This run uses the IHP SG13G2 PDK with a modified .lib file. The gates' delay, capacitance and power values were changed, so the results differ from those of the original IHP SG13G2. The other PDK files (.lef, .gds, wire RC) are unchanged.

File: src/rtl/ps2_scancode_rx.sv
// ---------------------------------------------------------------------------
// ps2_scancode_rx
//
// Receives PS/2 keyboard frames (start, 8 data bits LSB first, odd parity,
// stop) and turns them into one scan code per key press.  The E0 (extended)
// and F0 (break) prefix bytes are absorbed into flags and never appear on
// dato_tec.  tick feeds interrupt_teclado, and the PicoBlaze reads dato_tec
// through in_port.
//
// Ports
//   reloj      in   1  system clock (100 MHz)
//   reset      in   1  synchronous, active-high
//   ps2c       in   1  PS/2 clock, asynchronous
//   ps2d       in   1  PS/2 data, asynchronous
//   dato_tec   out  8  last accepted scan code, held until the next one
//   tick       out  1  one-cycle pulse, dato_tec/is_ext/is_break valid
//   is_ext     out  1  accepted code was preceded by E0
//   is_break   out  1  accepted code was preceded by F0 (REPORT_BREAK=1 only)
//   frame_err  out  1  one-cycle pulse on bad start/parity/stop or timeout
//   state_dbg  out  2  current frame FSM state (IDLE=0, DATA=1, PARITY=2,
//                      STOP=3), for observation only
//
// Handshake: tick is a strobe with no back-pressure.  dato_tec, is_ext and
// is_break are valid while tick is high and keep their values until the next
// tick; a consumer that misses the strobe can still read the held value.
// ---------------------------------------------------------------------------
module ps2_scancode_rx #(
    parameter int FILTER_LEN   = 8,
    parameter int TIMEOUT_CYC  = 100000,
    parameter int REPORT_BREAK = 0
) (
    input  logic       reloj,
    input  logic       reset,
    input  logic       ps2c,
    input  logic       ps2d,
    output logic [7:0] dato_tec,
    output logic       tick,
    output logic       is_ext,
    output logic       is_break,
    output logic       frame_err,
    output logic [1:0] state_dbg
);

    typedef enum logic [1:0] {
        ST_IDLE   = 2'd0,
        ST_DATA   = 2'd1,
        ST_PARITY = 2'd2,
        ST_STOP   = 2'd3
    } state_t;

    localparam int             TW      = $clog2(TIMEOUT_CYC);
    localparam logic [TW-1:0]  TO_LAST = TW'(TIMEOUT_CYC - 1);
    localparam logic [7:0]     CODE_EXT = 8'hE0;
    localparam logic [7:0]     CODE_BRK = 8'hF0;

    // -----------------------------------------------------------------------
    // Two-flop synchronisers.  Both lines idle high, so they reset to 1 to
    // avoid a spurious falling edge right after reset.
    // -----------------------------------------------------------------------
    logic c_s1, c_s2;
    logic d_s1, d_s2;

    always_ff @(posedge reloj) begin
        if (reset) begin
            c_s1 <= 1'b1;
            c_s2 <= 1'b1;
            d_s1 <= 1'b1;
            d_s2 <= 1'b1;
        end else begin
            c_s1 <= ps2c;
            c_s2 <= c_s1;
            d_s1 <= ps2d;
            d_s2 <= d_s1;
        end
    end

    // -----------------------------------------------------------------------
    // Glitch filter on the PS/2 clock.  The filtered clock only changes once
    // FILTER_LEN consecutive samples agree; anything shorter is ignored.
    // -----------------------------------------------------------------------
    logic [FILTER_LEN-1:0] filt_sr;
    logic                  filt_clk;
    logic                  fall;

    always_ff @(posedge reloj) begin
        if (reset) begin
            filt_sr  <= '1;
            filt_clk <= 1'b1;
        end else begin
            filt_sr <= {filt_sr[FILTER_LEN-2:0], c_s2};
            if (&filt_sr) begin
                filt_clk <= 1'b1;
            end else if (~|filt_sr) begin
                filt_clk <= 1'b0;
            end
        end
    end

    // The cycle in which the filtered clock is about to drop is the falling
    // edge; ps2d (synchronised) is sampled in this same cycle.
    assign fall = filt_clk & ~|filt_sr;

    // -----------------------------------------------------------------------
    // Frame FSM: state register
    // -----------------------------------------------------------------------
    state_t state_q, state_d;

    always_ff @(posedge reloj) begin
        if (reset) begin
            state_q <= ST_IDLE;
        end else begin
            state_q <= state_d;
        end
    end

    // -----------------------------------------------------------------------
    // Frame datapath: bit counter, shift register, parity bit, timeout
    // -----------------------------------------------------------------------
    logic [2:0]    bit_cnt;
    logic [7:0]    shift_q;
    logic          par_q;
    logic [TW-1:0] to_cnt;
    logic          timeout_c;
    logic          parity_ok;

    // Odd parity: data bits plus parity bit must contain an odd count of 1s.
    assign parity_ok = ^{shift_q, par_q};

    // The timeout only runs while a frame is in progress; every falling edge
    // restarts it.
    assign timeout_c = (state_q != ST_IDLE) && !fall && (to_cnt == TO_LAST);

    always_ff @(posedge reloj) begin
        if (reset || (state_q == ST_IDLE) || fall) begin
            to_cnt <= '0;
        end else begin
            to_cnt <= to_cnt + 1'b1;
        end
    end

    always_ff @(posedge reloj) begin
        if (reset) begin
            bit_cnt <= 3'd0;
            shift_q <= 8'h00;
            par_q   <= 1'b0;
        end else if (fall) begin
            case (state_q)
                ST_IDLE: begin
                    bit_cnt <= 3'd0;
                end
                ST_DATA: begin
                    // LSB arrives first, so shift in from the top.
                    shift_q <= {d_s2, shift_q[7:1]};
                    bit_cnt <= bit_cnt + 3'd1;
                end
                ST_PARITY: begin
                    par_q <= d_s2;
                end
                default: begin
                end
            endcase
        end
    end

    // -----------------------------------------------------------------------
    // Frame FSM: next-state logic
    // -----------------------------------------------------------------------
    always_comb begin
        state_d = state_q;
        if (timeout_c) begin
            state_d = ST_IDLE;
        end else if (fall) begin
            case (state_q)
                ST_IDLE:   state_d = d_s2 ? ST_IDLE : ST_DATA;
                ST_DATA:   state_d = (bit_cnt == 3'd7) ? ST_PARITY : ST_DATA;
                ST_PARITY: state_d = ST_STOP;
                ST_STOP:   state_d = ST_IDLE;
                default:   state_d = ST_IDLE;
            endcase
        end
    end

    // -----------------------------------------------------------------------
    // Frame FSM: output logic
    //   accept_c : a complete, well-formed byte sits in shift_q this cycle
    //   err_c    : bad start/parity/stop bit, or a frame timeout
    // -----------------------------------------------------------------------
    logic accept_c;
    logic err_c;

    always_comb begin
        accept_c = 1'b0;
        err_c    = 1'b0;
        if (timeout_c) begin
            err_c = 1'b1;
        end else if (fall) begin
            case (state_q)
                ST_IDLE: begin
                    err_c = d_s2;
                end
                ST_STOP: begin
                    if (d_s2 && parity_ok) begin
                        accept_c = 1'b1;
                    end else begin
                        err_c = 1'b1;
                    end
                end
                default: begin
                end
            endcase
        end
    end

    assign state_dbg = state_q;

    // -----------------------------------------------------------------------
    // Byte decode and output registers.  Everything is registered from the
    // stop-bit cycle, so tick lands exactly one cycle after it.  accept_c and
    // err_c are mutually exclusive, so tick and frame_err never coincide.
    // -----------------------------------------------------------------------
    logic ext_flag;
    logic brk_flag;

    always_ff @(posedge reloj) begin
        if (reset) begin
            dato_tec  <= 8'h00;
            tick      <= 1'b0;
            is_ext    <= 1'b0;
            is_break  <= 1'b0;
            frame_err <= 1'b0;
            ext_flag  <= 1'b0;
            brk_flag  <= 1'b0;
        end else begin
            tick      <= 1'b0;
            frame_err <= err_c;

            if (timeout_c) begin
                // An abandoned frame may have been the code the prefixes
                // belonged to, so they are not carried over.
                ext_flag <= 1'b0;
                brk_flag <= 1'b0;
            end else if (accept_c) begin
                if (shift_q == CODE_EXT) begin
                    ext_flag <= 1'b1;
                end else if (shift_q == CODE_BRK) begin
                    brk_flag <= 1'b1;
                end else begin
                    ext_flag <= 1'b0;
                    brk_flag <= 1'b0;
                    // Release codes are dropped unless explicitly requested.
                    if (!brk_flag || (REPORT_BREAK != 0)) begin
                        dato_tec <= shift_q;
                        is_ext   <= ext_flag;
                        is_break <= brk_flag;
                        tick     <= 1'b1;
                    end
                end
            end
        end
    end

endmodule

File: config.mk
export PLATFORM = ihp-sg13g2
export DESIGN_NAME = ps2_scancode_rx
export DESIGN_NICKNAME = d
export VERILOG_FILES = /design/src/rtl/ps2_scancode_rx.sv
export SDC_FILE = /design/constraint.sdc
export NUM_CORES = 1
export LEC_CHECK = 0
export ABC_AREA = 0
export ABC_CLOCK_PERIOD_IN_PS = 6700
export BUFFER_PORTS_ARGS = -buffer_cell sg13g2_buf_2
export CAP_MARGIN = 10
export CELL_PAD_IN_SITES_DETAIL_PLACEMENT = 1
export CELL_PAD_IN_SITES_GLOBAL_PLACEMENT = 2
export CORE_MARGIN = 22
export CORE_UTILIZATION = 40
export DETAILED_ROUTE_END_ITERATION = 8
export LIB_FILES = /design/modified/sg13g2_stdcell_typ_1p20V_25C.lib
export PLACE_DENSITY_LB_ADDON = 0.1
export RECOVER_POWER = 25
export REMOVE_ABC_BUFFERS = 1
export SETUP_SLACK_MARGIN = 0.3
export SYNTH_ARGS = -nofsm -noshare
export SYNTH_HDL_FRONTEND = slang
export SYNTH_SLANG_ARGS = --single-unit
File: constraint.sdc
create_clock -name reloj -period 6.7 [get_ports reloj]
set_clock_uncertainty 0.2 [all_clocks]
set_input_delay 0 -clock reloj [delete_from_list [all_inputs] [get_ports reloj]]
set_output_delay 0 -clock reloj [all_outputs]
set_load 0.005 [all_outputs]
File: ihp-sg13g2_excerpts/config.mk
# From ihp-sg13g2/config.mk (excerpt)
# A value set with ?= is a default, which the design's own settings replace.
export DONT_USE_CELLS += \
sg13g2_lgcp_1 \
sg13g2_sighold \
sg13g2_slgcp_1 \
sg13g2_dfrbp_2
export IO_PLACER_V ?= Metal2
export IO_PLACER_H ?= Metal3
export CORE_MARGIN ?= 17.5
export PLACE_DENSITY ?= 0.65
export MIN_ROUTING_LAYER    ?= Metal2
export MAX_ROUTING_LAYER    ?= Metal5
File: ihp-sg13g2_excerpts/tech.lef
# From ihp-sg13g2/lef/sg13g2_tech.lef (excerpt)
LAYER Metal1
  TYPE ROUTING ;
  DIRECTION HORIZONTAL ;
  PITCH 0.42 ;
  WIDTH 0.16 ;
END Metal1
LAYER Metal2
  TYPE ROUTING ;
  DIRECTION VERTICAL ;
  PITCH 0.48 ;
  WIDTH 0.20 ;
END Metal2
LAYER Metal3
  TYPE ROUTING ;
  DIRECTION HORIZONTAL ;
  PITCH 0.42 ;
  WIDTH 0.20 ;
END Metal3
LAYER Metal4
  TYPE ROUTING ;
  DIRECTION VERTICAL ;
  PITCH 0.48 ;
  WIDTH 0.20 ;
END Metal4
LAYER Metal5
  TYPE ROUTING ;
  DIRECTION HORIZONTAL ;
  PITCH 0.42 ;
  WIDTH 0.20 ;
END Metal5
# From ihp-sg13g2/lef/sg13g2_stdcell.lef (excerpt)
SITE CoreSite
  CLASS CORE ;
  SIZE 0.48 BY 3.78 ;
END CoreSite
File: ihp-sg13g2_excerpts/setRC.tcl
# From ihp-sg13g2/setRC.tcl (excerpt)
# Resistance in kohm and capacitance in pF, per um of wire. Final timing uses extracted values instead.
set_layer_rc -layer Metal2 -resistance 2.53519E-03 -capacitance 1.69121E-04
set_layer_rc -layer Metal3 -resistance 1.54329E-03 -capacitance 1.82832E-04
set_layer_rc -layer Metal4 -resistance 6.31424E-04 -capacitance 1.66454E-04
set_layer_rc -layer Metal5 -resistance 6.84051E-04 -capacitance 8.57431E-05
set_wire_rc -signal -resistance 2.07259E-03 -capacitance 1.73072E-04
set_wire_rc -clock -resistance 2.48603E-03 -capacitance 1.44812E-04
File: ihp-sg13g2_excerpts/modified/cells.lib
/* modified .lib: these are not the original PDK's values */
/* Excerpt of the modified library that the flow read. Cells: for some kinds of gate, the type with
   the most instances after synthesis (run 1). Some cells of the worst setup path after synthesis
   (run 1) are included. Delay tables are given for some arcs of that path, cut to the rows and
   columns near its slews and loads. Of an arc's conditions, only those that set its delay on the
   path are kept. The other tables are samples, cut to their first index points. Everything else is
   left out. */
/* /design/modified/sg13g2_stdcell_typ_1p20V_25C.lib (modified) */
library (sg13g2_stdcell_typ_1p20V_25C) {
  delay_model : table_lookup;
  capacitive_load_unit (1,pf);
  leakage_power_unit : "1pW";
  time_unit : "1ns";
  voltage_unit : "1V";
  input_threshold_pct_fall : 50;
  input_threshold_pct_rise : 50;
  nom_voltage : 1.2;
  output_threshold_pct_fall : 50;
  output_threshold_pct_rise : 50;
  slew_lower_threshold_pct_fall : 20;
  slew_lower_threshold_pct_rise : 20;
  slew_upper_threshold_pct_fall : 80;
  slew_upper_threshold_pct_rise : 80;
  power_lut_template (POWER_7x7ds1) {
    variable_1 : input_transition_time;
    variable_2 : total_output_net_capacitance;
  }
  lu_table_template (TIMING_DELAY_7x7ds1) {
    variable_1 : input_net_transition;
    variable_2 : total_output_net_capacitance;
  }
  power_lut_template (passive_POWER_7x1ds1) {
    variable_1 : input_transition_time;
  }
  cell (sg13g2_a21o_1) {
    area : 12.7008;
    pin (X) {
      direction : "output";
      function : "((A1*A2)+B1)";
      max_capacitance : 0.3;
      timing () {
        related_pin : "B1";
        timing_sense : positive_unate;
        timing_type : combinational;
        when : "(A1 * !A2)";
        cell_rise (TIMING_DELAY_7x7ds1) {
          index_1 ("0.174, 0.3294");
          index_2 ("0.001, 0.0234");
          values ( \
            "0.177448, 0.292546", \
            "0.226079, 0.348976" \
          );
        }
      }
    }
    pin (A1) {
      direction : "input";
      capacitance : 0.002473;
    }
    pin (A2) {
      direction : "input";
      capacitance : 0.00255468;
    }
    pin (B1) {
      direction : "input";
      capacitance : 0.00239478;
    }
  }
  cell (sg13g2_a21oi_1) {
    area : 9.072;
    cell_leakage_power : 275.89;
    pin (Y) {
      direction : "output";
      function : "!((A1*A2)+B1)";
      max_capacitance : 0.3;
    }
    pin (A1) {
      direction : "input";
      capacitance : 0.00274267;
    }
    pin (A2) {
      direction : "input";
      capacitance : 0.00277504;
    }
    pin (B1) {
      direction : "input";
      capacitance : 0.00261924;
    }
  }
  cell (sg13g2_and2_1) {
    area : 9.072;
    cell_leakage_power : 372.923;
    pin (X) {
      direction : "output";
      function : "(A*B)";
      max_capacitance : 0.3;
      timing () {
        related_pin : "A";
        timing_sense : positive_unate;
        timing_type : combinational;
        cell_rise (TIMING_DELAY_7x7ds1) {
          index_1 ("0.0186, 0.0966");
          index_2 ("0.001, 0.0234");
          values ( \
            "0.0895016, 0.182361", \
            "0.132958, 0.227131" \
          );
        }
      }
    }
    pin (A) {
      direction : "input";
      capacitance : 0.00305107;
    }
    pin (B) {
      direction : "input";
      capacitance : 0.00304334;
    }
  }
  cell (sg13g2_buf_1) {
    area : 7.2576;
    cell_leakage_power : 309.991;
    pin (X) {
      direction : "output";
      function : "A";
      max_capacitance : 0.3;
    }
    pin (A) {
      direction : "input";
      capacitance : 0.00224076;
    }
  }
  cell (sg13g2_buf_2) {
    area : 9.072;
    pin (X) {
      direction : "output";
      function : "A";
      max_capacitance : 0.6;
      timing () {
        related_pin : "A";
        timing_sense : positive_unate;
        timing_type : combinational;
        cell_rise (TIMING_DELAY_7x7ds1) {
          index_1 ("0.0186, 0.0966, 0.174");
          index_2 ("0.001, 0.0468, 0.078");
          values ( \
            "0.0756922, 0.170373, 0.229455", \
            "0.126236, 0.222376, 0.281394", \
            "0.15894, 0.257079, 0.316188" \
          );
        }
      }
    }
    pin (A) {
      direction : "input";
      capacitance : 0.00259307;
    }
  }
  cell (sg13g2_dfrbpq_1) {
    area : 48.9888;
    cell_leakage_power : 832.141;
    pin (Q) {
      direction : "output";
      function : "IQ";
      max_capacitance : 0.3;
      timing () {
        related_pin : "CLK";
        timing_sense : non_unate;
        timing_type : rising_edge;
        cell_fall (TIMING_DELAY_7x7ds1) {
          index_1 ("0.0186, 0.0966, 0.174");
          index_2 ("0.001, 0.0234");
          values ( \
            "0.160456, 0.217483", \
            "0.19957, 0.256727", \
            "0.225864, 0.282991" \
          );
        }
      }
    }
    pin (CLK) {
      direction : "input";
      capacitance : 0.00249271;
      internal_power () {
        rise_power (passive_POWER_7x1ds1) {
          index_1 ("0.0186, 0.0966, 0.174");
          values ( \
            "0.00673855, 0.0065029, 0.00651901" \
          );
        }
      }
    }
    pin (D) {
      direction : "input";
      capacitance : 0.00127766;
    }
    pin (RESET_B) {
      direction : "input";
      capacitance : 0.00457799;
    }
    ff (IQ,IQN) {
      clear : "RESET_B'";
      clocked_on : "CLK";
      next_state : "D";
    }
  }
  cell (sg13g2_inv_1) {
    area : 5.4432;
    cell_leakage_power : 143.017;
    pin (Y) {
      direction : "output";
      function : "!(A)";
      max_capacitance : 0.3;
      timing () {
        related_pin : "A";
        timing_sense : negative_unate;
        timing_type : combinational;
        cell_rise (TIMING_DELAY_7x7ds1) {
          index_1 ("0.0186, 0.0966");
          index_2 ("0.001, 0.0234, 0.039");
          values ( \
            "0.0224155, 0.0925376, 0.139669", \
            "0.0434184, 0.138843, 0.187853" \
          );
        }
      }
    }
    pin (A) {
      direction : "input";
      capacitance : 0.00272408;
    }
  }
  cell (sg13g2_mux2_1) {
    area : 18.144;
    cell_leakage_power : 711.92;
    pin (X) {
      direction : "output";
      function : "(!S*A0)+(S*A1)";
      max_capacitance : 0.3;
      timing () {
        related_pin : "S";
        timing_sense : negative_unate;
        timing_type : combinational;
        when : "(A0 * !A1)";
        cell_fall (TIMING_DELAY_7x7ds1) {
          index_1 ("0.0966, 0.174");
          index_2 ("0.001, 0.0234, 0.039");
          values ( \
            "0.170272, 0.235617, 0.271504", \
            "0.191333, 0.256561, 0.292595" \
          );
        }
      }
    }
    pin (A0) {
      direction : "input";
      capacitance : 0.00330885;
    }
    pin (A1) {
      direction : "input";
      capacitance : 0.00343269;
    }
    pin (S) {
      direction : "input";
      capacitance : 0.00600987;
    }
  }
  cell (sg13g2_nand2_1) {
    area : 7.2576;
    cell_leakage_power : 121.056;
    pin (Y) {
      direction : "output";
      function : "!(A*B)";
      max_capacitance : 0.3;
      timing () {
        related_pin : "A";
        timing_sense : negative_unate;
        timing_type : combinational;
        cell_rise (TIMING_DELAY_7x7ds1) {
          index_1 ("0.0186, 0.0966");
          index_2 ("0.001, 0.0234");
          values ( \
            "0.0220365, 0.0842545", \
            "0.0423944, 0.125628" \
          );
        }
      }
      internal_power () {
        related_pin : "B";
        rise_power (POWER_7x7ds1) {
          index_1 ("0.0186, 0.0966, 0.174");
          index_2 ("0.001, 0.0234, 0.039");
          values ( \
            "0.00126598, 0.00136173, 0.00134571", \
            "0.00116697, 0.00127338, 0.00127676", \
            "0.00124248, 0.00123336, 0.00125745" \
          );
        }
      }
    }
    pin (A) {
      direction : "input";
      capacitance : 0.00245304;
    }
    pin (B) {
      direction : "input";
      capacitance : 0.0025314;
    }
  }
  cell (sg13g2_nor2_1) {
    area : 7.2576;
    cell_leakage_power : 199.016;
    pin (Y) {
      direction : "output";
      function : "!(A+B)";
      max_capacitance : 0.3;
    }
    pin (A) {
      direction : "input";
      capacitance : 0.00273661;
    }
    pin (B) {
      direction : "input";
      capacitance : 0.00262715;
    }
  }
  cell (sg13g2_nor4_1) {
    area : 10.8864;
    pin (Y) {
      direction : "output";
      function : "!(A+B+C+D)";
      max_capacitance : 0.3;
      timing () {
        related_pin : "A";
        timing_sense : negative_unate;
        timing_type : combinational;
        cell_rise (TIMING_DELAY_7x7ds1) {
          index_1 ("0.0966, 0.174");
          index_2 ("0.001, 0.0234");
          values ( \
            "0.242797, 0.702918", \
            "0.271781, 0.736129" \
          );
        }
      }
    }
    pin (A) {
      direction : "input";
      capacitance : 0.00268807;
    }
    pin (B) {
      direction : "input";
      capacitance : 0.0027027;
    }
    pin (C) {
      direction : "input";
      capacitance : 0.0026751;
    }
    pin (D) {
      direction : "input";
      capacitance : 0.00254933;
    }
  }
  cell (sg13g2_o21ai_1) {
    area : 9.072;
    cell_leakage_power : 309.002;
    pin (Y) {
      direction : "output";
      function : "!((A1+A2)*B1)";
      max_capacitance : 0.3;
      timing () {
        related_pin : "A1";
        timing_sense : negative_unate;
        timing_type : combinational;
        cell_rise (TIMING_DELAY_7x7ds1) {
          index_1 ("0.0186, 0.0966");
          index_2 ("0.001, 0.0234, 0.039");
          values ( \
            "0.0715204, 0.239281, 0.354153", \
            "0.102023, 0.273954, 0.389129" \
          );
        }
      }
    }
    pin (A1) {
      direction : "input";
      capacitance : 0.00279839;
    }
    pin (A2) {
      direction : "input";
      capacitance : 0.0027727;
    }
    pin (B1) {
      direction : "input";
      capacitance : 0.00266399;
    }
  }
  cell (sg13g2_or2_1) {
    area : 9.072;
    cell_leakage_power : 216.003;
    pin (X) {
      direction : "output";
      function : "(A+B)";
      max_capacitance : 0.3;
      timing () {
        related_pin : "A";
        timing_sense : positive_unate;
        timing_type : combinational;
        cell_rise (TIMING_DELAY_7x7ds1) {
          index_1 ("0.0186, 0.0966");
          index_2 ("0.001, 0.0234, 0.039");
          values ( \
            "0.0682037, 0.148033, 0.200587", \
            "0.113172, 0.193634, 0.246252" \
          );
        }
      }
    }
    pin (A) {
      direction : "input";
      capacitance : 0.00209844;
    }
    pin (B) {
      direction : "input";
      capacitance : 0.00195255;
    }
  }
  cell (sg13g2_tiehi) {
    area : 7.2576;
    cell_leakage_power : 92.3251;
    pin (L_HI) {
      direction : "output";
      function : "1";
    }
  }
  cell (sg13g2_xnor2_1) {
    area : 14.5152;
    cell_leakage_power : 555.086;
    pin (Y) {
      direction : "output";
      function : "!(A^B)";
      max_capacitance : 0.3;
      timing () {
        related_pin : "B";
        timing_sense : positive_unate;
        timing_type : combinational;
        when : "A";
        cell_fall (TIMING_DELAY_7x7ds1) {
          index_1 ("0.0186, 0.0966, 0.174");
          index_2 ("0.001, 0.0234");
          values ( \
            "0.129492, 0.293742", \
            "0.187124, 0.355718", \
            "0.224546, 0.395222" \
          );
        }
      }
      internal_power () {
        related_pin : "B";
        rise_power (POWER_7x7ds1) {
          index_1 ("0.0186, 0.0966, 0.174");
          index_2 ("0.001, 0.0234, 0.039");
          values ( \
            "0.00540917, 0.00538669, 0.00526397", \
            "0.00517988, 0.00528708, 0.00526103", \
            "0.00518367, 0.00529656, 0.00525917" \
          );
        }
      }
    }
    pin (A) {
      direction : "input";
      capacitance : 0.00612775;
    }
    pin (B) {
      direction : "input";
      capacitance : 0.00554626;
    }
  }
}
Results with the modified .lib:
==> The excerpt's cells in the synthesized netlist (run 1) <==
{ "synth_cells_by_type": {"columns": ["lib_cell", "n", "area_um2"], "rows": [
  ["dfrbpq_1", 57, 2792.4],
  ["nand2_1", 28, 203.2],
  ["nor2_1", 26, 188.7],
  ["xnor2_1", 16, 232.2],
  ["a21oi_1", 15, 136.1],
  ["or2_1", 13, 117.9],
  ["inv_1", 11, 59.9],
  ["mux2_1", 10, 181.4],
  ["buf_1", 8, 58.1],
  ["nor4_1", 7, 76.2],
  ["and2_1", 5, 45.4],
  ["o21ai_1", 5, 45.4],
  ["a21o_1", 3, 38.1],
  ["buf_2", 1, 9.1],
  ["tiehi", 1, 7.3],
  ["types not in the excerpt (12)", 62, 673.1],
  ["all cells", 268, 4864.4]
]} }

==> Slew, load and delay along the worst setup path after synthesis (run 1) <==
OpenSTA, ideal clock, no wires.
{ "synth_path_start": {"kind": "register to register", "launch_clock_arrival_ns": 0.0000} }
{ "synth_arcs": {"columns": ["lib_cell", "pins", "edge_in_out", "input_transition_ns", "fanout", "load_pF", "arc_delay_ns", "out_arrival_ns"], "rows": [
  ["dfrbpq_1", "CLK to Q", "rise to fall", 0.0000, 5, 0.0154, 0.1878, 0.1878],
  ["xnor2_1", "A to Y", "fall to fall", 0.0580, 1, 0.0061, 0.2001, 0.3879],
  ["xnor2_1", "A to Y", "fall to fall", 0.1084, 1, 0.0055, 0.2338, 0.6217],
  ["xnor2_1", "B to Y", "fall to fall", 0.1167, 3, 0.0113, 0.2746, 0.8963],
  ["nor4_1", "A to Y", "fall to rise", 0.1737, 1, 0.0024, 0.3018, 1.1981],
  ["a21o_1", "B1 to X", "rise to rise", 0.1945, 1, 0.0026, 0.1923, 1.3904],
  ["buf_2", "A to X", "rise to rise", 0.0552, 9, 0.0546, 0.2095, 1.5999],
  ["mux2_1", "S to X", "rise to fall", 0.1620, 1, 0.0013, 0.1889, 1.7888]
]} }
{ "synth_capture": {"t_arrival_ns": 1.7888, "required_time_ns": 6.3733, "setup_slack_ns": 4.5845} }

Results with the modified .lib:
==> results of run 1 <==
-- power breakdown --
| part | internal, mW | switching [mW] | total [mW] |
|---|---|---|---|
| logic | 0.00289 | 0.00672 | 0.00968 |
| clock network | 0.186 | 0.0954 | 0.282 |
| registers | 0.275 | 0.000531 | 0.275 |
-- flip-flops by register name, indices dropped and copies added (netlist names), 2 cells and up --
register / cells
state_dbg: 2
shift_q: 8
to_cnt: 17
filt_sr: 8
dato_tec: 8
bit_cnt: 3
-- layout by cell type, fill, tap and decap left out --
cell,instances
mux2_1,10
xor2_1,8
nand2b_1,4
nand2_1,28
xnor2_1,16
nor4_1,7
dfrbpq_1,57
a221oi_1,4
tielo,1
o21ai_1,5
tiehi,57
buf_8,16
inv_1,11
nand4_1,9
buf_4,1
or2_1,13
nand3_1,5
and4_1,3
or4_1,1
a21o_1,3
and3_1,1
nor3_1,8
nor2_1,26
buf_1,22
a21oi_1,15
nor2b_1,17
and2_1,5
dlygate4sd3_1,5
buf_2,12
-- worst max-delay path: stages (launching register included) --
cell      delay (ps)
dfrbpq_1         200
nor4_1           440
nand4_1          310
nand2b_1         160
nor4_1           270
a21o_1           340
buf_1            330
mux2_1           220
-- cell families (layout without fill, tap and decap cells) --
logic type / Yosys count / in the layout
AND/OR/NAND/NOR: 127 / 127
flip-flops: 57 / 57
AO/OA/AOI/OAI: 27 / 27
XOR/XNOR: 24 / 24
buffers and inverters: 21 / 67
multiplexers: 10 / 10
other: 2 / 58
-- layout make-up --
class | instances | area share [%]
multi-input combinational | 188 | 32.3
sequential | 57 | 47.1
inverter | 11 | 1.01
clock buffer | 24 | 7.68
timing repair buffer | 32 | 4.83
tie | 58 | 7.10
-- worst max-delay path by stage --
stage / start / end / slack [ps] / depth (start not counted)
final: filt_sr[6] / dato_tec[1] / 4110 / 7
after global routing: filt_sr[6] / dato_tec[1] / 3810 / 7
after CTS: filt_sr[6] / dato_tec[1] / 4080 / 7
after detailed placement: filt_sr[6] / dato_tec[1] / 4100 / 7
after global placement: shift_q[3] / dato_tec[1] / 4200 / 7
after floorplan: shift_q[3] / dato_tec[0] / 4500 / 6
-- stage by stage --
step	instance area [µm²]	hold slack, ps
after floorplan	5190	-133
after global placement	5410	-4.14
after detailed placement	5410	2.14
after CTS	5950	114
after global routing	5930	128
final	5930	109
-- what timing repair did --
action                                 4_1_cts  5_1_grt
setup buffers                                0        0
hold buffers                                 5        0
endpoints found under the hold margin       24        0
resized for setup                            0        0
-- Yosys cell counts --
| master | instances |
|---|---|
| nor2b_1 | 17 |
| nor4_1 | 7 |
| or4_1 | 1 |
| mux2_1 | 10 |
| and4_1 | 3 |
| buf_2 | 1 |
| nand2b_1 | 4 |
| xor2_1 | 8 |
| a21oi_1 | 15 |
| xnor2_1 | 16 |
| inv_1 | 11 |
| dfrbpq_1 | 57 |
| and3_1 | 1 |
| tiehi | 1 |
| buf_1 | 8 |
| nand4_1 | 9 |
| nand2_1 | 28 |
| nand3_1 | 5 |
| and2_1 | 5 |
| a221oi_1 | 4 |
| tielo | 1 |
| a21o_1 | 3 |
| buf_4 | 1 |
| nor3_1 | 8 |
| or2_1 | 13 |
| o21ai_1 | 5 |
| nor2_1 | 26 |
-- metal layers --
metal | part of all wire [%] | wire, µm | vias to the layer above | GRT usage [%]
Metal1 | - | - | 1087 | -
Metal2 | 55 | 4110 | 832 | 11.9
Metal3 | 45 | 3390 | 4 | 7.83
Metal4 | 0.067 | 5 | 0 | 0
Metal5 | 0 | 0 | - | 0
==> results.json, run 1 <==
{
  "dr.pass1.iters": 4,
  "cts_buffers": 17,
  "drt_iter0_drc": 65,
  "synth-xor-area-share_pct": 7.16,
  "setup_ws_ps": 4110,
  "cts.reportedPaths.clkPinSlew_ps": 50,
  "cp-end-kind": "flip-flop",
  "die_x_um": 154,
  "boundaryPins": 18,
  "grt_max_degree": 17,
  "netlist_area_um2": 4860,
  "finalCriticalPeriod_ps": 2590,
  "nNetsFinal": 369,
  "fp-row-count": 28,
  "grt_use_total_pct": 4.82,
  "drive_gt1_share_pct": 7.84,
  "synth_mux_area_share_pct": 3.73,
  "synth_comb_area_leader": "simple AND/OR/NAND/NOR gates",
  "drv_fanout": 1,
  "synth_compound_area_share_pct": 5.71,
  "run_status": "finished with violations",
  "worstSetupStartpointType": "flip-flop",
  "hold_viol": 0,
  "clock.fmax_mhz": 387,
  "vias": 1923,
  "final_max_slew_viol_count": 0,
  "tightest_slew_ps": 648,
  "clock_path_buffers": 2,
  "drcViolationCount": 0,
  "timing.slew.headroom_pct": 74.2,
  "drv_cap": 0,
  "fp.dieH_um": 154,
  "synth_cells": 268,
  "yosys_warnings": 1,
  "hold_class": "reg2reg",
  "min_to": "filt_sr[0]",
  "worst_r2r_endpoint": "dato_tec[1]",
  "synth_top_area_share_pct": 57.4,
  "min_from": "c_s2",
  "critPathArrivalTime_ps": 2730,
  "critPathMaxFanout": 6,
  "r2r_slack_ps": 4110,
  "insertion_delay_ps": 460,
  "htree_levels": 4,
  "wl_per_cell_um": 20.3,
  "tritoncts": "built",
  "synth_simple_gate_area_share_pct": 22.8,
  "max-vdd-ir-drop_mv": 1.67,
  "p_total_mw": 0.566,
  "syn_avg_cell_area_um2": 18.2,
  "core_um2": 11600,
  "multi_input_area_um2": 1920,
  "final_cells": 370,
  "dieArea_um2": 23800,
  "power_density_nw_per_um2": 95.5,
  "syn_to_final_growth_pct": 21.9,
  "rsz0062_at_grt": "no",
  "period_share_pct": 38.6,
  "place_congestion": 0.493,
  "fin_tns_setup_ps": 0,
  "fin_util_pct": 51.0,
  "initial_core_util_pct": 41.8,
  "yosys.cell_types.count": 27,
  "rr_startpoint": "filt_sr[6]",
  "synth_seq_area_share_pct": 57.4,
  "grt_pass1_vias": 2168,
  "wirelength_um": 7510,
  "antenna_found_initial": 0,
  "place_inst": 341,
  "ys_ff_latch": 57,
  "via_per_inst": 5.20,
  "setup_violations": 0,
  "dp_hpwl_um": 5620,
  "port_buffers": 16,
  "rr_worst_depth": 7,
  "grt-ovfl-total": 0,
  "fillerInstances": 787,
  "holdPathStages": 1,
  "root_buffer": "buf_4",
  "synth_area_leaders": "dfrbpq_1 57%, xnor2_1 4.8%, nand2_1 4.2%, nor2_1 3.9%, mux2_1 3.7%",
  "antenna_cells": 0,
  "crit_required_ps": 6840,
  "ant_nets": 0,
  "grt_pass1_wl_um": 12700,
  "leakage_nw": 597,
  "dp_slack_ps": 4100,
  "path_class": "reg2reg",
  "seq_area_um2": 2790,
  "tap_cells": 0,
  "clock-sinks": 57,
  "violations": "max-fanout violations",
  "synth_top_area_cell": "dfrbpq_1"
}
Power figures use the tool's default switching activity.
==> run 2, diff against run 1 <==
Settings changed: ABC_CLOCK_PERIOD_IN_PS 6700 to 2150, CORE_UTILIZATION 40 to 37.
Clock period 6.7 ns to 2.15 ns, I/O delays scaled along.
Results with the modified .lib:
==> run 2 against run 1 <==
  * The run ends with max-fanout violations, negative setup slack unresolved
  * Wire length up 10%
  * Critical path depth unchanged
  * Non-clock buffer count up 39
  * Clock power rose to 3.2 times the previous value
  * Sequential power rose to 3.1 times the previous value
  * Via count up 7.2%
  * Global-route usage about the same
  * Count of clock-buffer cells in the layout unchanged
  * Register-to-register slack worse by 4300 ps
  * Sequential cell count unchanged
  * Combinational power rose to 3.2 times the previous value
  * Maximum frequency up 12%
==> results.json, run 2 (synthesis results as in run 1) <==
{
  "ant_nets": 0,
  "tightest_slew_ps": 354,
  "power_frac_clock_pct": 50.1,
  "setup_violations": 12,
  "crit_chain": "xnor2_1 > xnor2_1 > xnor2_1 > xnor2_1 > buf_1 > a21o_1 > a221oi_1",
  "finalCriticalPeriod_ps": 2310,
  "run_status": "finished with violations",
  "wl_per_cell_um": 20.2,
  "grt_max_degree": 17,
  "antenna_found_initial": 0,
  "syn_to_final_growth_pct": 32.2,
  "die_x_um": 159,
  "nNetsFinal": 408,
  "place_congestion": 0.474,
  "timing.slew.headroom_pct": 85.9,
  "dpl_cell_area_um2": 5570,
  "antenna_cells": 0,
  "path_class": "reg2reg",
  "vias": 2061,
  "initial_core_util_pct": 37.5,
  "layout_commonest_cell": "tiehi",
  "dieArea_um2": 25200,
  "largest_reg_flops": 17,
  "power_switching_mw": 0.333,
  "tap_cells": 0,
  "fillerInstances": 906,
  "rsz0062_at_grt": "yes",
  "clock-sinks": 57,
  "root_buffer": "buf_4",
  "fp.dieH_um": 159,
  "clock.fmax_mhz": 434,
  "cp-end-kind": "flip-flop",
  "worstSetupStartpointType": "flip-flop",
  "drcViolationCount": 0,
  "tritoncts": "built",
  "regMostFlops": "to_cnt",
  "insertion_delay_ps": 470,
  "clock_path_buffers": 2,
  "hold_viol": 0,
  "grt_pass1_vias": 2257,
  "path_buf_inv": 1,
  "drv_cap": 0,
  "via_per_inst": 5.04,
  "final_max_slew_viol_count": 0,
  "port_buffers": 16,
  "leakage_nw": 684,
  "setup_ws_ps": -156,
  "htree_levels": 4,
  "wirelength_um": 8280,
  "fp-row-count": 30,
  "final_cell_mix": "57 x tiehi, 49 x dfrbpq_1, 49 x buf_1, 27 x nand2_1",
  "finalInstanceArea_um2": 6430,
  "grt-ovfl-total": 0,
  "power_density_nw_per_um2": 277,
  "hold_class": "in2reg",
  "drt_iter0_drc": 96,
  "crit_top_cell": "xnor2_1",
  "cts.reportedPaths.clkPinSlew_ps": 50,
  "violations": "max-fanout violations, negative setup slack",
  "dr.pass1.iters": 4,
  "drv_fanout": 1,
  "worst_path_max_delay_cell": "xnor2_1",
  "dp_slack_ps": -174,
  "boundaryPins": 18,
  "critPathArrivalTime_ps": 2400,
  "crit_required_ps": 2240,
  "p_int_mw": 1.44,
  "drive_gt1_share_pct": 17.8,
  "max-vdd-ir-drop_mv": 2.97,
  "grt_pass1_wl_um": 13600,
  "cts_buffers": 17,
  "critPathTopFamily": "XOR/XNOR gates",
  "grt_use_total_pct": 4.79,
  "p_comb_share_pct": 1.7,
  "critPathMaxFanout": 3,
  "slowest_delay_ps": 390,
  "pwr-share-seq_pct": 48.2,
  "period_share_pct": 107,
  "core_um2": 13000,
  "dp_hpwl_um": 5800,
  "p_sw_share_pct": 18.7
}
run 2: final timing paths:
| kind | start | end | slack [ps] | depth (start not counted) |
|---|---|---|---|---|
| max reg2reg | shift_q[2] | frame_err | -160 | 7 |
| min reg2reg | c_s2 | filt_sr[0] | 110 | 1 |
| min | ps2d | d_s1 | 50 | 3 |
| max | shift_q[2] | frame_err | -160 | 7 |
run 2: worst register-to-register path: cells and delay by family (launching register included):
| kind | cells | stage delay [ps] |
|---|---|---|
| XOR/XNOR | 4 | 1130 |
| AO/OA/AOI/OAI | 2 | 440 |
| flip-flops | 1 | 200 |
| buffers and inverters | 1 | 160 |
run 2: metal layers:
layer / GRT usage (%) / wire length, µm / up-vias
Metal2: 12.7 / 4940 / 872
Metal3: 7.04 / 3240 / 21
Metal5: 0 / 0 / -
Metal1: - / - / 1168
Metal4: 0.161 / 94 / 0
run 2: area by class of cell:
class	count	area (µm²)	area share [%]
sequential	57	2810	43.6
multi-input combinational	188	2040	31.7
timing repair buffer	71	648	10.1
clock buffer	24	455	7.08
tie	58	421	6.54
inverter	11	59.9	0.931
run 2: power groups by stage:
| stage | Clock, mW | Sequential, mW | Combinational [mW] |
|---|---|---|---|
| after floorplan | 0 | 0.868 | 0.0126 |
| after global placement | 0 | 0.869 | 0.0253 |
| after global routing | 0.970 | 0.856 | 0.0365 |
| after detailed placement | 0 | 0.869 | 0.0255 |
| after CTS | 0.917 | 0.857 | 0.0296 |
| final | 0.890 | 0.858 | 0.0307 |
run 2: per-stage QoR:
stage	setup TNS (ps)	total power, mW	cells	hold slack (ps)	util, %
after global routing	-2960	1.86	409	26.3	49.6
after floorplan	-416	0.881	314	-133	-
after global placement	-165	0.894	361	-1.81	43.0
final	-1440	1.78	409	49.6	49.6
after CTS	-320	1.80	402	37.8	48.5
after detailed placement	-874	0.894	361	2.42	43.0
run 2: repair_timing:
| item | CTS | global route |
|---|---|---|
| gates resized for setup | 18 | 30 |
| hold buffers | 4 | 0 |
| setup endpoints to repair | 43 | 43 |
| pin swaps | 16 | 21 |
| setup buffers | 13 | 7 |
| hold endpoints to repair | 36 | 0 |
==> run 3, diff against run 2 <==
Settings changed: CELL_PAD_IN_SITES_DETAIL_PLACEMENT 1 to 2.
Results with the modified .lib:
==> run 3 against run 2 <==
  * The flow still finishes with violations (max-fanout violations, negative setup slack)
  * Sequential share of layout area down 1.4 points
  * Register-to-register slack better by 50 ps
  * Clock power about the same
==> results.json, run 3 (synthesis results as in run 1) <==
{
  "via_per_inst": 5.04,
  "grt_pass1_vias": 2353,
  "power_density_nw_per_um2": 268,
  "layout_commonest_cell": "tiehi",
  "grt-ovfl-total": 0,
  "slowest_delay_ps": 260,
  "clock-sinks": 57,
  "fillerInstances": 812,
  "ant_nets": 0,
  "pwr-share-seq_pct": 48.2,
  "largest_reg_flops": 17,
  "grt_pass1_wl_um": 14400,
  "hold_class": "in2reg",
  "cts.reportedPaths.clkPinSlew_ps": 50,
  "hold_viol": 0,
  "rr_worst_depth": 8,
  "hold-worst-slack_ps": 40.9,
  "seq_area_um2": 2800,
  "path_buf_inv": 2,
  "clock_path_buffers": 2,
  "finalCriticalPeriod_ps": 2260,
  "syn_to_final_growth_pct": 36.4,
  "holdPathStages": 3,
  "crit_required_ps": 2240,
  "drcViolationCount": 0,
  "fp.dieH_um": 159,
  "period_share_pct": 105,
  "final_cell_mix": "57 x tiehi, 52 x buf_1, 51 x dfrbpq_1, 22 x buf_8, 20 x buf_2",
  "setup_ws_ps": -111,
  "violations": "max-fanout violations, negative setup slack",
  "tritoncts": "built",
  "timing.slew.headroom_pct": 85.9,
  "path_depth": 8,
  "cp-end-kind": "flip-flop",
  "leakage_nw": 722,
  "r2r_slack_ps": -110,
  "setup_violations": 12,
  "wl_per_cell_um": 22.6,
  "port_buffers": 16,
  "final_max_slew_viol_count": 0,
  "worstSetupStartpointType": "flip-flop",
  "regMostFlops": "to_cnt",
  "fin_tns_setup_ps": -927,
  "insertion_delay_ps": 470,
  "clock.fmax_mhz": 442,
  "dr.pass1.iters": 4,
  "antenna_cells": 0,
  "rsz0062_at_grt": "yes",
  "tightest_slew_ps": 354,
  "grt_use_total_pct": 5.05,
  "crit_top_cell": "xnor2_1",
  "dieArea_um2": 25200,
  "nNetsFinal": 412,
  "place_congestion": 0.474,
  "initial_core_util_pct": 37.5,
  "power_frac_clock_pct": 50.0,
  "vias": 2082,
  "critPathTopFamily": "XOR/XNOR gates",
  "drt_iter0_drc": 70,
  "critPathMaxFanout": 3,
  "multi_input_area_um2": 2200,
  "p_int_mw": 1.44,
  "tap_cells": 0,
  "fp-row-count": 30,
  "drv_cap": 0,
  "power_switching_mw": 0.335,
  "drv_fanout": 1,
  "max-vdd-ir-drop_mv": 5.95,
  "p_total_mw": 1.78,
  "worst_path_max_delay_cell": "xnor2_1",
  "fin_util_pct": 51.2,
  "cts_buffers": 17,
  "wirelength_um": 9340,
  "antenna_found_initial": 0,
  "die_x_um": 159,
  "crit_chain": "xnor2_1 > xnor2_1 > xnor2_1 > buf_1 > xnor2_1 > buf_1 > a21o_1 > a221oi_1",
  "run_status": "finished with violations",
  "path_class": "reg2reg",
  "p_comb_share_pct": 1.8,
  "htree_levels": 4,
  "dp_hpwl_um": 6210,
  "core_um2": 13000,
  "grt_max_degree": 17,
  "root_buffer": "buf_4",
  "p_sw_share_pct": 18.8,
  "critPathArrivalTime_ps": 2350,
  "boundaryPins": 18,
  "drive_gt1_share_pct": 25.4
}
==> run 3: layer usage <==
metal,up-vias,global-route usage (%),wire (µm)
Metal1,1176,-,-
Metal2,901,13.7,5770
Metal3,5,7.30,3550
Metal4,0,0,24
Metal5,-,0,0
==> run 3: power groups by stage <==
stage | Combinational, mW | Clock (mW) | Sequential [mW]
floorplan | 0.0126 | 0 | 0.868
global placement | 0.0253 | 0 | 0.869
detailed placement | 0.0259 | 0 | 0.869
CTS | 0.0300 | 0.914 | 0.857
global route | 0.0389 | 0.962 | 0.857
finish | 0.0327 | 0.890 | 0.857
==> run 3: metrics by stage <==
step,area [µm²],setup slack (ps),instances
after CTS,6290,-113,404
final,6640,-111,413
after floorplan,5190,-46.2,314
after global routing,6640,-271,413
after detailed placement,5570,-242,361
after global placement,5570,-57.8,361
==> run 3: layout make-up <==
class,instances,area share (%)
Multi-Input combinational cell,188,33.1
Inverter,11,0.902
Tie cell,58,6.34
Clock buffer,24,6.86
Sequential cell,57,42.2
Timing Repair Buffer,75,10.6
==> run 3: final timing paths <==
kind / to / startpoint
min: d_s1 / ps2d
max: frame_err / shift_q[1]
max reg2reg: frame_err / shift_q[1]
min reg2reg: filt_sr[0] / c_s2
==> run 3: what timing repair did <==
action	4_1_cts	5_1_grt
setup buffers	15	9
setup endpoints to repair	44	44
cloned	0	0
pin swaps	11	29
hold buffers	4	0
endpoints found under the hold margin	19	0
resized for setup	14	68
==> run 3: tightest hold or removal path, cell delays in order <==
cell	delay [ps]
dlygate4sd3_1	470
buf_2	110
or2_1	80
